File: src/rtl/axi_narrow_to_wide_burst.sv
// AXI width upsizer: narrow upstream master to wide downstream slave.
// Address channels pass through; W/R beats are steered by per-channel burst replay.
module axi_narrow_to_wide_burst #(
  parameter int SOURCE_WIDTH = 32,
  parameter int TARGET_WIDTH = 128,
  parameter int CMD_DEPTH    = 4
) (
  input  logic                          aclk,
  input  logic                          areset,
  // upstream write address
  input  logic [31:0]                   u_axi_awaddr,
  input  logic [2:0]                    u_axi_awsize,
  input  logic [7:0]                    u_axi_awlen,
  input  logic [1:0]                    u_axi_awburst,
  input  logic                          u_axi_awvalid,
  output logic                          u_axi_awready,
  // upstream write data
  input  logic [SOURCE_WIDTH-1:0]       u_axi_wdata,
  input  logic [SOURCE_WIDTH/8-1:0]     u_axi_wstrb,
  input  logic                          u_axi_wlast,
  input  logic                          u_axi_wvalid,
  output logic                          u_axi_wready,
  // upstream write response
  output logic [1:0]                    u_axi_bresp,
  output logic                          u_axi_bvalid,
  input  logic                          u_axi_bready,
  // upstream read address
  input  logic [31:0]                   u_axi_araddr,
  input  logic [2:0]                    u_axi_arsize,
  input  logic [7:0]                    u_axi_arlen,
  input  logic [1:0]                    u_axi_arburst,
  input  logic                          u_axi_arvalid,
  output logic                          u_axi_arready,
  // upstream read data
  output logic [SOURCE_WIDTH-1:0]       u_axi_rdata,
  output logic [1:0]                    u_axi_rresp,
  output logic                          u_axi_rlast,
  output logic                          u_axi_rvalid,
  input  logic                          u_axi_rready,
  // downstream write address
  output logic [31:0]                   d_axi_awaddr,
  output logic [2:0]                    d_axi_awsize,
  output logic [7:0]                    d_axi_awlen,
  output logic [1:0]                    d_axi_awburst,
  output logic                          d_axi_awvalid,
  input  logic                          d_axi_awready,
  // downstream write data
  output logic [TARGET_WIDTH-1:0]       d_axi_wdata,
  output logic [TARGET_WIDTH/8-1:0]     d_axi_wstrb,
  output logic                          d_axi_wlast,
  output logic                          d_axi_wvalid,
  input  logic                          d_axi_wready,
  // downstream write response
  input  logic [1:0]                    d_axi_bresp,
  input  logic                          d_axi_bvalid,
  output logic                          d_axi_bready,
  // downstream read address
  output logic [31:0]                   d_axi_araddr,
  output logic [2:0]                    d_axi_arsize,
  output logic [7:0]                    d_axi_arlen,
  output logic [1:0]                    d_axi_arburst,
  output logic                          d_axi_arvalid,
  input  logic                          d_axi_arready,
  // downstream read data
  input  logic [TARGET_WIDTH-1:0]       d_axi_rdata,
  input  logic [1:0]                    d_axi_rresp,
  input  logic                          d_axi_rlast,
  input  logic                          d_axi_rvalid,
  output logic                          d_axi_rready,
  // sticky error flags
  output logic                          err_wlast,
  output logic                          err_size
);

  localparam int SB = SOURCE_WIDTH / 8;
  localparam int SA = $clog2(SB);
  localparam int TA = $clog2(TARGET_WIDTH / 8);
  localparam int LW = TA - SA;
  localparam int NL = TARGET_WIDTH / SOURCE_WIDTH;
  localparam int PW = $clog2(CMD_DEPTH);
  localparam int CH_W = 0;
  localparam int CH_R = 1;
  localparam logic [2:0] SA3 = 3'(SA);

  localparam logic [1:0] ST_IDLE   = 2'd0;
  localparam logic [1:0] ST_LOAD   = 2'd1;
  localparam logic [1:0] ST_ACTIVE = 2'd2;

  localparam logic [1:0] BURST_FIXED = 2'b00;
  localparam logic [1:0] BURST_WRAP  = 2'b10;

  typedef struct packed {
    logic [TA-1:0] addr;
    logic [2:0]    size;
    logic [7:0]    len;
    logic [1:0]    burst;
  } cmd_t;

  // Index 0 is the write channel, index 1 the read channel.
  cmd_t            r_mem   [2][CMD_DEPTH];
  logic [PW-1:0]   r_wptr  [2];
  logic [PW-1:0]   r_rptr  [2];
  logic [PW:0]     r_count [2];
  logic [1:0]      r_state [2];
  cmd_t            r_cmd   [2];
  logic [7:0]      r_beat  [2];
  logic            r_err_wlast;
  logic            r_err_size;

  cmd_t            w_in    [2];
  cmd_t            w_head  [2];
  logic [LW-1:0]   w_lane  [2];
  logic [1:0]      w_push, w_pop, w_beat, w_last_beat, w_active, w_full, w_empty;
  logic            w_aw_open, w_ar_open;

  function automatic cmd_t clamp_size(input cmd_t c);
    clamp_size = c;
    if (c.size > SA3) clamp_size.size = SA3;
  endfunction

  // Only the low TA address bits select a lane, so carries above them are dropped.
  function automatic logic [TA-1:0] next_addr(input cmd_t c);
    logic [TA-1:0] step;
    logic [TA-1:0] mask;
    step = TA'(32'd1 << c.size);
    mask = TA'(((32'(c.len) + 32'd1) << c.size) - 32'd1);
    case (c.burst)
      BURST_FIXED: next_addr = c.addr;
      BURST_WRAP:  next_addr = (c.addr & ~mask) | ((c.addr + step) & mask);
      default:     next_addr = (c.addr & ~(step - TA'(1))) + step;
    endcase
  endfunction

  // Address channels: pass-through, gated only by command FIFO space.
  assign w_aw_open     = ~areset & ~w_full[CH_W];
  assign w_ar_open     = ~areset & ~w_full[CH_R];
  assign d_axi_awaddr  = u_axi_awaddr;
  assign d_axi_awsize  = u_axi_awsize;
  assign d_axi_awlen   = u_axi_awlen;
  assign d_axi_awburst = u_axi_awburst;
  assign d_axi_awvalid = u_axi_awvalid & w_aw_open;
  assign u_axi_awready = d_axi_awready & w_aw_open;
  assign d_axi_araddr  = u_axi_araddr;
  assign d_axi_arsize  = u_axi_arsize;
  assign d_axi_arlen   = u_axi_arlen;
  assign d_axi_arburst = u_axi_arburst;
  assign d_axi_arvalid = u_axi_arvalid & w_ar_open;
  assign u_axi_arready = d_axi_arready & w_ar_open;

  assign u_axi_bresp  = d_axi_bresp;
  assign u_axi_bvalid = d_axi_bvalid;
  assign d_axi_bready = u_axi_bready;

  assign w_in[CH_W] = {u_axi_awaddr[TA-1:0], u_axi_awsize, u_axi_awlen, u_axi_awburst};
  assign w_in[CH_R] = {u_axi_araddr[TA-1:0], u_axi_arsize, u_axi_arlen, u_axi_arburst};
  assign w_push[CH_W] = u_axi_awvalid & u_axi_awready;
  assign w_push[CH_R] = u_axi_arvalid & u_axi_arready;
  assign w_beat[CH_W] = u_axi_wvalid & d_axi_wready & w_active[CH_W];
  assign w_beat[CH_R] = d_axi_rvalid & u_axi_rready & w_active[CH_R];

  always_comb begin
    for (int ch = 0; ch < 2; ch++) begin
      w_head[ch]      = r_mem[ch][r_rptr[ch]];
      w_full[ch]      = (r_count[ch] == (PW+1)'(CMD_DEPTH));
      w_empty[ch]     = (r_count[ch] == '0);
      w_active[ch]    = (r_state[ch] == ST_ACTIVE);
      w_last_beat[ch] = (r_beat[ch] == r_cmd[ch].len);
      w_lane[ch]      = r_cmd[ch].addr[TA-1:SA];
      // The FIFO slot is held until the burst's last beat, so the tracked burst counts as occupancy.
      w_pop[ch]       = w_beat[ch] & w_last_beat[ch];
    end
  end

  // NOTE: command storage has no reset; the count and pointers alone decide what is valid.
  always_ff @(posedge aclk) begin
    for (int ch = 0; ch < 2; ch++) begin
      if (w_push[ch]) r_mem[ch][r_wptr[ch]] <= w_in[ch];
    end
  end

  always_ff @(posedge aclk or posedge areset) begin
    if (areset) begin
      for (int ch = 0; ch < 2; ch++) begin
        r_wptr[ch]  <= '0;
        r_rptr[ch]  <= '0;
        r_count[ch] <= '0;
        r_state[ch] <= ST_IDLE;
        r_cmd[ch]   <= '0;
        r_beat[ch]  <= '0;
      end
      r_err_wlast <= 1'b0;
      r_err_size  <= 1'b0;
    end else begin
      for (int ch = 0; ch < 2; ch++) begin
        if (w_push[ch]) r_wptr[ch] <= r_wptr[ch] + PW'(1);
        if (w_pop[ch])  r_rptr[ch] <= r_rptr[ch] + PW'(1);
        if (w_push[ch] && !w_pop[ch])      r_count[ch] <= r_count[ch] + (PW+1)'(1);
        else if (!w_push[ch] && w_pop[ch]) r_count[ch] <= r_count[ch] - (PW+1)'(1);

        case (r_state[ch])
          ST_IDLE: begin
            if (!w_empty[ch]) begin
              r_cmd[ch]   <= clamp_size(w_head[ch]);
              r_beat[ch]  <= '0;
              r_state[ch] <= ST_LOAD;
            end
          end
          ST_LOAD: r_state[ch] <= ST_ACTIVE;
          ST_ACTIVE: begin
            if (w_beat[ch]) begin
              r_beat[ch]     <= r_beat[ch] + 8'd1;
              r_cmd[ch].addr <= next_addr(r_cmd[ch]);
              if (w_last_beat[ch]) r_state[ch] <= ST_IDLE;
            end
          end
          default: r_state[ch] <= ST_IDLE;
        endcase
      end

      if ((w_push[CH_W] && (u_axi_awsize > SA3)) || (w_push[CH_R] && (u_axi_arsize > SA3)))
        r_err_size <= 1'b1;
      if (w_beat[CH_W] && (u_axi_wlast != w_last_beat[CH_W]))
        r_err_wlast <= 1'b1;
    end
  end

  assign err_wlast = r_err_wlast;
  assign err_size  = r_err_size;

  assign d_axi_wvalid = u_axi_wvalid & w_active[CH_W];
  assign u_axi_wready = d_axi_wready & w_active[CH_W];
  assign d_axi_wlast  = u_axi_wlast;
  assign u_axi_rvalid = d_axi_rvalid & w_active[CH_R];
  assign d_axi_rready = u_axi_rready & w_active[CH_R];
  assign u_axi_rresp  = d_axi_rresp;
  assign u_axi_rlast  = d_axi_rlast;

  // NOTE: every output driven here gets a default first so no latch is inferred.
  always_comb begin
    d_axi_wdata = '0;
    d_axi_wstrb = '0;
    u_axi_rdata = '0;
    for (int l = 0; l < NL; l++) begin
      if (w_lane[CH_W] == LW'(l)) begin
        d_axi_wdata[l*SOURCE_WIDTH +: SOURCE_WIDTH] = u_axi_wdata;
        d_axi_wstrb[l*SB +: SB]                     = u_axi_wstrb;
      end
      if (w_lane[CH_R] == LW'(l))
        u_axi_rdata = d_axi_rdata[l*SOURCE_WIDTH +: SOURCE_WIDTH];
    end
  end

endmodule

File: config.mk
export PLATFORM = ihp-sg13g2
export DESIGN_NAME = axi_narrow_to_wide_burst
export DESIGN_NICKNAME = d
export VERILOG_FILES = /design/src/rtl/axi_narrow_to_wide_burst.sv
export SDC_FILE = /design/constraint.sdc
export NUM_CORES = 1
export LEC_CHECK = 0
export CAP_MARGIN = 20
export CORE_MARGIN = 20
export CORE_UTILIZATION = 40
export CTS_BUF_LIST = sg13g2_buf_8
export CTS_CLUSTER_SIZE = 6
export DETAILED_ROUTE_END_ITERATION = 10
export DONT_BUFFER_PORTS = 1
export SYNTH_ARGS = -nofsm -noshare
export SYNTH_HDL_FRONTEND = slang
export SYNTH_SLANG_ARGS = --single-unit
File: constraint.sdc
create_clock -name aclk -period 5.1 [get_ports aclk]
set_clock_uncertainty 0.15 [all_clocks]
set_input_delay 0.255 -clock aclk [delete_from_list [all_inputs] [get_ports aclk]]
set_output_delay 0.255 -clock aclk [all_outputs]
set_load 0.1 [all_outputs]
==> results of run 1 <==
repair_timing:
action	in CTS	in global routing
endpoints found under the hold margin	136	1
hold buffers	35	1
setup endpoints to repair	0	0
per-layer routing:
layer | up-vias | wire [um] | part of all wire [%] | GRT usage (%)
Metal5 | - | 1 | 0.0022 | 0
Metal4 | 2 | 863 | 1.9 | 0.469
Metal3 | 144 | 21900 | 49 | 12.7
Metal2 | 3662 | 22400 | 50 | 17.3
Metal1 | 3920 | - | - | -
layout by cell type, fill, tap and decap left out, types with 8 or more instances in the layout:
cell type / count
a21oi_1: 21
a22oi_1: 8
and2_1: 151
buf_1: 77
buf_8: 49
dfrbpq_1: 204
dlygate4sd3_1: 36
inv_1: 25
mux2_1: 164
mux4_1: 66
nand2_1: 33
nand3_1: 19
nand3b_1: 8
nand4_1: 12
nor2_1: 46
nor2b_1: 9
nor3_1: 9
o21ai_1: 28
tiehi: 136
xnor2_1: 31
xor2_1: 12
logic make-up (layout without fill, tap and decap cells):
family,after synthesis,count (layout),synth area share [%]
simple gates,315,315,13.2
mux,230,230,25.6
flops,204,204,46.6
buf+inv,204,188,8.48
compound gates,68,68,3.16
xor+xnor,43,43,2.91
other cells,1,142,0.0338
per-stage QoR:
| stage | hold slack, ns | setup slack, ns | cell area (sq um) |
|---|---|---|---|
| 6_report | 0.0352 | 2.49 | 23100 |
| 5_1_grt | 0.0351 | 2.34 | 23100 |
| 4_1_cts | 0.000344 | 2.44 | 23000 |
| 3_5_place_dp | 0.158 | 2.74 | 21300 |
| 3_3_place_gp | 0.155 | 2.79 | 21300 |
| 2_1_floorplan | 0.135 | 2.40 | 22400 |
flip-flops by register name, summed over array words and instances, names as in the netlist:
name	flops
r_rptr	4
r_mem	136
err_size	1
r_wptr	4
err_wlast	1
r_beat	16
r_state	4
r_count	6
r_cmd	32
final timing paths:
path                                          end  slack [ns]
max                               u_axi_rdata[28]        2.49
max reg2reg                r_mem[0][53]$_DFFE_PP_        3.08
max in group asynchronous  r_count[4]$_DFFE_PP0P_        3.64
min in group asynchronous   r_rptr[0]$_DFFE_PP0P_        0.13
min                          err_size$_DFFE_PP0P_        0.04
min reg2reg                r_mem[0][94]$_DFFE_PP_        0.16
area by class of cell:
type | instances | area (sq um) | area share, %
tie cells | 136 | 987 | 4.27
repair buffers | 113 | 1150 | 4.97
flip-flops and latches | 204 | 9990 | 43.3
diodes | 6 | 32.7 | 0.141
inverters | 26 | 143 | 0.621
clock buffers | 49 | 1160 | 5.01
multi-input cells | 656 | 9630 | 41.7
power by group:
part / switching [mW] / internal [mW] / total, mW
Combinational: 2.25 / 1.19 / 3.44
Clock: 0.428 / 0.704 / 1.13
Sequential: 0.332 / 3.14 / 3.47
==> reports/results.ini, run 1 <==
[status]
outcome = finished, final reports clean

[setup_path]
required_ns = 4.70
r2r-start = r_count[3]$_DFFE_PP0P_
worstSetupStartpoint = r_cmd[15]$_DFFE_PP0P_
critical-path-top-delay-family = buffers and inverters
startpoint_type = flop
cp-end-kind = output port
critPathKind = flop to output port
rr_worst_depth = 6
crit_arrival_ns = 2.21
crit_chain = buf_1, buf_1, buf_1, buf_1, mux4_1
worst_path_max_delay_cell = mux4_1
path_common_cell = buf_1
worstPathMaxFanout = 8
path_buf_inv = 4
worst-path-stages = 5
cpPeakStageDelay_ns = 0.58

[sta]
finalSetupViolations = 0
relSlewSlack_pct = 63.5
tightest_slew_ns = 0.915
rsz0062_at_grt = false
hold_viol_final = 0
drv_fanout = 0
maxSlewViolCount = 0
finalCritPeriodShare_pct = 51.2
fin_crit_ns = 2.61
setup_tns_ns = 0
fmax_ghz = 0.383

[grt]
grt_max_degree = 9
grt_usage_pct = 7.49
grt_pass1_wl_mm = 63.8
grt_overflow = 0
antenna_found_initial = 1
grt_pass1_vias = 8183

[placement]
dpl.hpwl_mm = 36.9
port_buffers = 0
gp_congestion = 0.619
place_inst = 1099

[clock_tree]
cts_resized = 0
tritoncts = done
worstSkewPairLatency_ns = 0.28
htreeDepth = 3
root_buffer = buf_8
cts_buffer_depth = 3
clock-sinks = 204
cts_made_buffers = 43
clk_pin_slew_ns = 0.03
cts_setup_buffers = 0

[yosys]
yosysSeqAreaShare_pct = 46.6
syn_avg_cell_area_sq_um = 20.1
synthesis.area_sq_um = 21500
yosysMostFrequentCell = dfrbpq_1
synth_cell_types = 36
ys_ff_latch = 204
synth_top_area_cell = dfrbpq_1
synth_largest_type_area_fraction_pct = 46.6
synth_common_cells = dfrbpq_1, mux2_1, and2_1
yosys-top-cells-area = dfrbpq_1, mux2_1, mux4_1
synth_warnings = 1
synthFlopType = dfrbpq_1
syn_inst = 1065

[hold_path]
hp-class = primary input to flop
hold_path_depth = 2
hold_path.startpoint = u_axi_awsize[1]

[drt]
drc_errors = 0
vias = 7728
vias_per_cell = 6.49
ant_nets = 0
first_iter_violations = 381
wl_per_cell_um = 38.0
drt-total-wl_mm = 45.2
first_pass_iters = 4

[final_layout]
finalNetCount = 1452
post-route-util_pct = 44.0
final_layout_size_suffix_gt1_share_pct = 4.73
areaGrowthSynthToFinish_pct = 7.64
fillers = 2991
finalNonFillerCells = 1190

[floorplanning]
fp.dieW_um = 272
die_area_sq_um = 73800
tap_cells = 0
die_h_um = 272
coreArea_sq_um = 52500
io_pins = 556
initial_utilization_pct = 40.9
num_rows = 60

[run]
maxCapViolCount = 0

[pwr]
vdd_drop_max_mv = 2.88
power_density_nw_per_um2 = 349
leakagePower_nw = 1980
power.total_mw = 8.05

Power figures use the tool's default switching activity.
==> run 2, diff against run 1 <==
- clock period: 5.1 -> 2.13 ns (I/O delays scaled with it)
==> run 2 against run 1 <==
Effect of this change:
- non-clock buffer count rose by 101
- clock power rose by 140%
- first-iteration DRC count fell by 12%
- worst setup slack got worse by 2.2 ns
- global-route usage rose by 0.62 points
- hold slack got worse by 0.024 ns
- combinational power rose to 2.5 times the previous value
- final cell count rose by 8.0%
- count of clock-buffer cells in the layout did not move
- sequential power rose by 140%
==> reports/results.ini, run 2 (synthesized netlist as in run 1, its figures left out) <==
[setup_path]
cpPeakStageDelay_ns = 0.40  ; -0.18 ns
r2r_slack_ns = 0.31  ; -2.77 ns
path_buf_inv = 2  ; -2
critPathKind = flop to output port
rr_worst_depth = 6  ; unchanged
critical-path-top-delay-family = simple AND/OR/NAND/NOR gates
r2r-start = r_count[0]$_DFFE_PP0P_
startpoint_type = flop
worstPathMaxFanout = 8  ; unchanged
path_common_cell = buf_1
cp-end-kind = output port
rr_endpoint = r_mem[0][69]$_DFFE_PP_
required_ns = 1.87  ; -2.83 ns
worst_path_max_delay_cell = and2_1
crit_chain = nor2b_1, buf_1, buf_1, and2_1
crit_arrival_ns = 1.63  ; -0.58 ns

[final_layout]
mostFrequentLayoutCells = dfrbpq_1, mux2_1, and2_1
finalNonFillerCells = 1285  ; +8.0%
final_area_sq_um = 24200  ; +5.0%
multi_input_area_sq_um = 9630  ; unchanged
final_common_cell = dfrbpq_1
n_antenna_cell = 0  ; -6
regArea_sq_um = 9990  ; unchanged
largest_reg_flops = 136  ; unchanged
final_layout_size_suffix_gt1_share_pct = 10.7  ; +5.9 points
finalNetCount = 1553  ; +7.0%
fillers = 2941  ; -1.7%
areaGrowthSynthToFinish_pct = 13.0

[drt]
ant_nets = 0  ; unchanged
first_iter_violations = 336  ; -12%
metal2_length_mm = 23.8  ; +6.4%
wl_per_cell_um = 37.8  ; -0.51%
first_pass_iters = 4  ; unchanged
wl_metal3_mm = 23.5  ; +6.9%
vias_per_cell = 6.35  ; -2.3%
vias = 8157  ; +5.6%
drt-total-wl_mm = 48.5  ; +7.4%
drc_errors = 0  ; unchanged
wl_metal4_mm = 1.27  ; +47%

[clock_tree]
tritoncts = done
cts_made_buffers = 43  ; unchanged
cts_buffer_depth = 3  ; unchanged
clk_pin_slew_ns = 0.03  ; about the same
cts_setup_buffers = 0  ; unchanged
worstSkewPairLatency_ns = 0.28  ; about the same
clock-sinks = 204  ; unchanged
root_buffer = buf_8
htreeDepth = 3  ; unchanged

[grt]
grt_max_degree = 9  ; unchanged
grt_pass1_wl_mm = 68.6  ; +7.6%
grt_pass1_vias = 8531  ; +4.3%
grt_usage_pct = 8.12  ; +0.62 points
grt_overflow = 0  ; unchanged
antenna_found_initial = 0  ; -1

[floorplanning]
num_rows = 60  ; unchanged
coreArea_sq_um = 52500  ; unchanged
die_area_sq_um = 73800  ; unchanged
tap_cells = 0  ; unchanged
initial_utilization_pct = 40.9  ; unchanged
fp.dieW_um = 272  ; unchanged
die_h_um = 272  ; unchanged
io_pins = 556  ; unchanged

[sta]
relSlewSlack_pct = 80.4  ; +17 points
rsz0062_at_grt = false
fmax_ghz = 0.530
finalCritPeriodShare_pct = 88.5
maxSlewViolCount = 0  ; unchanged
tightest_slew_ns = 0.491  ; -0.424 ns
setup_tns_ns = 0  ; unchanged
hold_viol_final = 0  ; unchanged
fin_crit_ns = 1.89
drv_fanout = 0  ; unchanged
finalSetupViolations = 0  ; unchanged

[hold_path]
hold_path_depth = 3  ; +1
hold_path.startpoint = u_axi_arsize[1]
hp-class = primary input to flop
hold_end = err_size$_DFFE_PP0P_

[pwr]
power_density_nw_per_um2 = 819  ; +130%
vdd_drop_max_mv = 9.32  ; +220%
leakagePower_nw = 1930  ; -2.6%
power.total_mw = 19.9  ; +150%

[run]
maxCapViolCount = 0  ; unchanged

[placement]
gp_congestion = 0.618  ; -0.15%
place_inst = 1191  ; +8.4%
dpl_cell_area_sq_um = 22300  ; +4.9%
dpl.hpwl_mm = 40.0  ; +8.4%
port_buffers = 0  ; unchanged

[status]
outcome = finished, final reports clean

==> run 2: through the flow <==
step           worst slack [ns]  util, %  hold slack [ns]
2_1_floorplan             0.340        -           0.0753
3_3_place_gp              0.413     42.6           0.0634
3_5_place_dp              0.328     42.6           0.0634
4_1_cts                   0.232     46.2          0.00976
5_1_grt                   0.127     46.2           0.0152
6_report                  0.245     46.2           0.0110
==> run 2: worst max-delay path by stage <==
stage	start	to	depth (start not counted)	slack, ns
2_1_floorplan	areset	u_axi_awready	3	0.34
3_3_place_gp	r_count[0]$_DFFE_PP0P_	r_mem[0][81]$_DFFE_PP_	6	0.41
3_5_place_dp	r_count[0]$_DFFE_PP0P_	r_mem[0][74]$_DFFE_PP_	6	0.33
4_1_cts	r_cmd[33]$_DFFE_PP0P_	d_axi_wdata[82]	4	0.23
5_1_grt	r_cmd[33]$_DFFE_PP0P_	d_axi_wdata[82]	4	0.13
6_report	r_cmd[33]$_DFFE_PP0P_	d_axi_wdata[82]	4	0.24
==> run 2: routing by layer <==
layer / track usage (%) / share of wire, % / vias to the layer above
Metal5: 0 / 0 / -
Metal3: 13.6 / 48 / 163
Metal4: 0.575 / 2.6 / 0
Metal2: 18.8 / 49 / 3866
Metal1: - / - / 4128
==> run 2: what timing repair did <==
action,4_1_cts,5_1_grt
endpoints found under the hold margin,148,0
gates resized for setup,0,0
hold buffers,45,0
setup endpoints to repair,0,0
==> run 2: cell type report <==
class                   instances  share of cell area, %
clock buffers                  49                   4.77
tie cells                     136                   4.07
multi-input cells             656                   39.7
inverters                      26                  0.599
repair buffers                214                   9.60
flip-flops and latches        204                   41.2
==> run 2: worst min-delay path: cells and delay by family <==
kind / cells / cell delay (ns)
AOI/OAI and AO/OA: 3 / 0.26
==> run 2: report_power, final <==
part	total (mW)	internal, mW	switching (mW)
sequential	8.36	7.52	0.842
combinational	8.75	3.24	5.51
clock	2.74	1.69	1.06
total	19.9	12.4	7.40
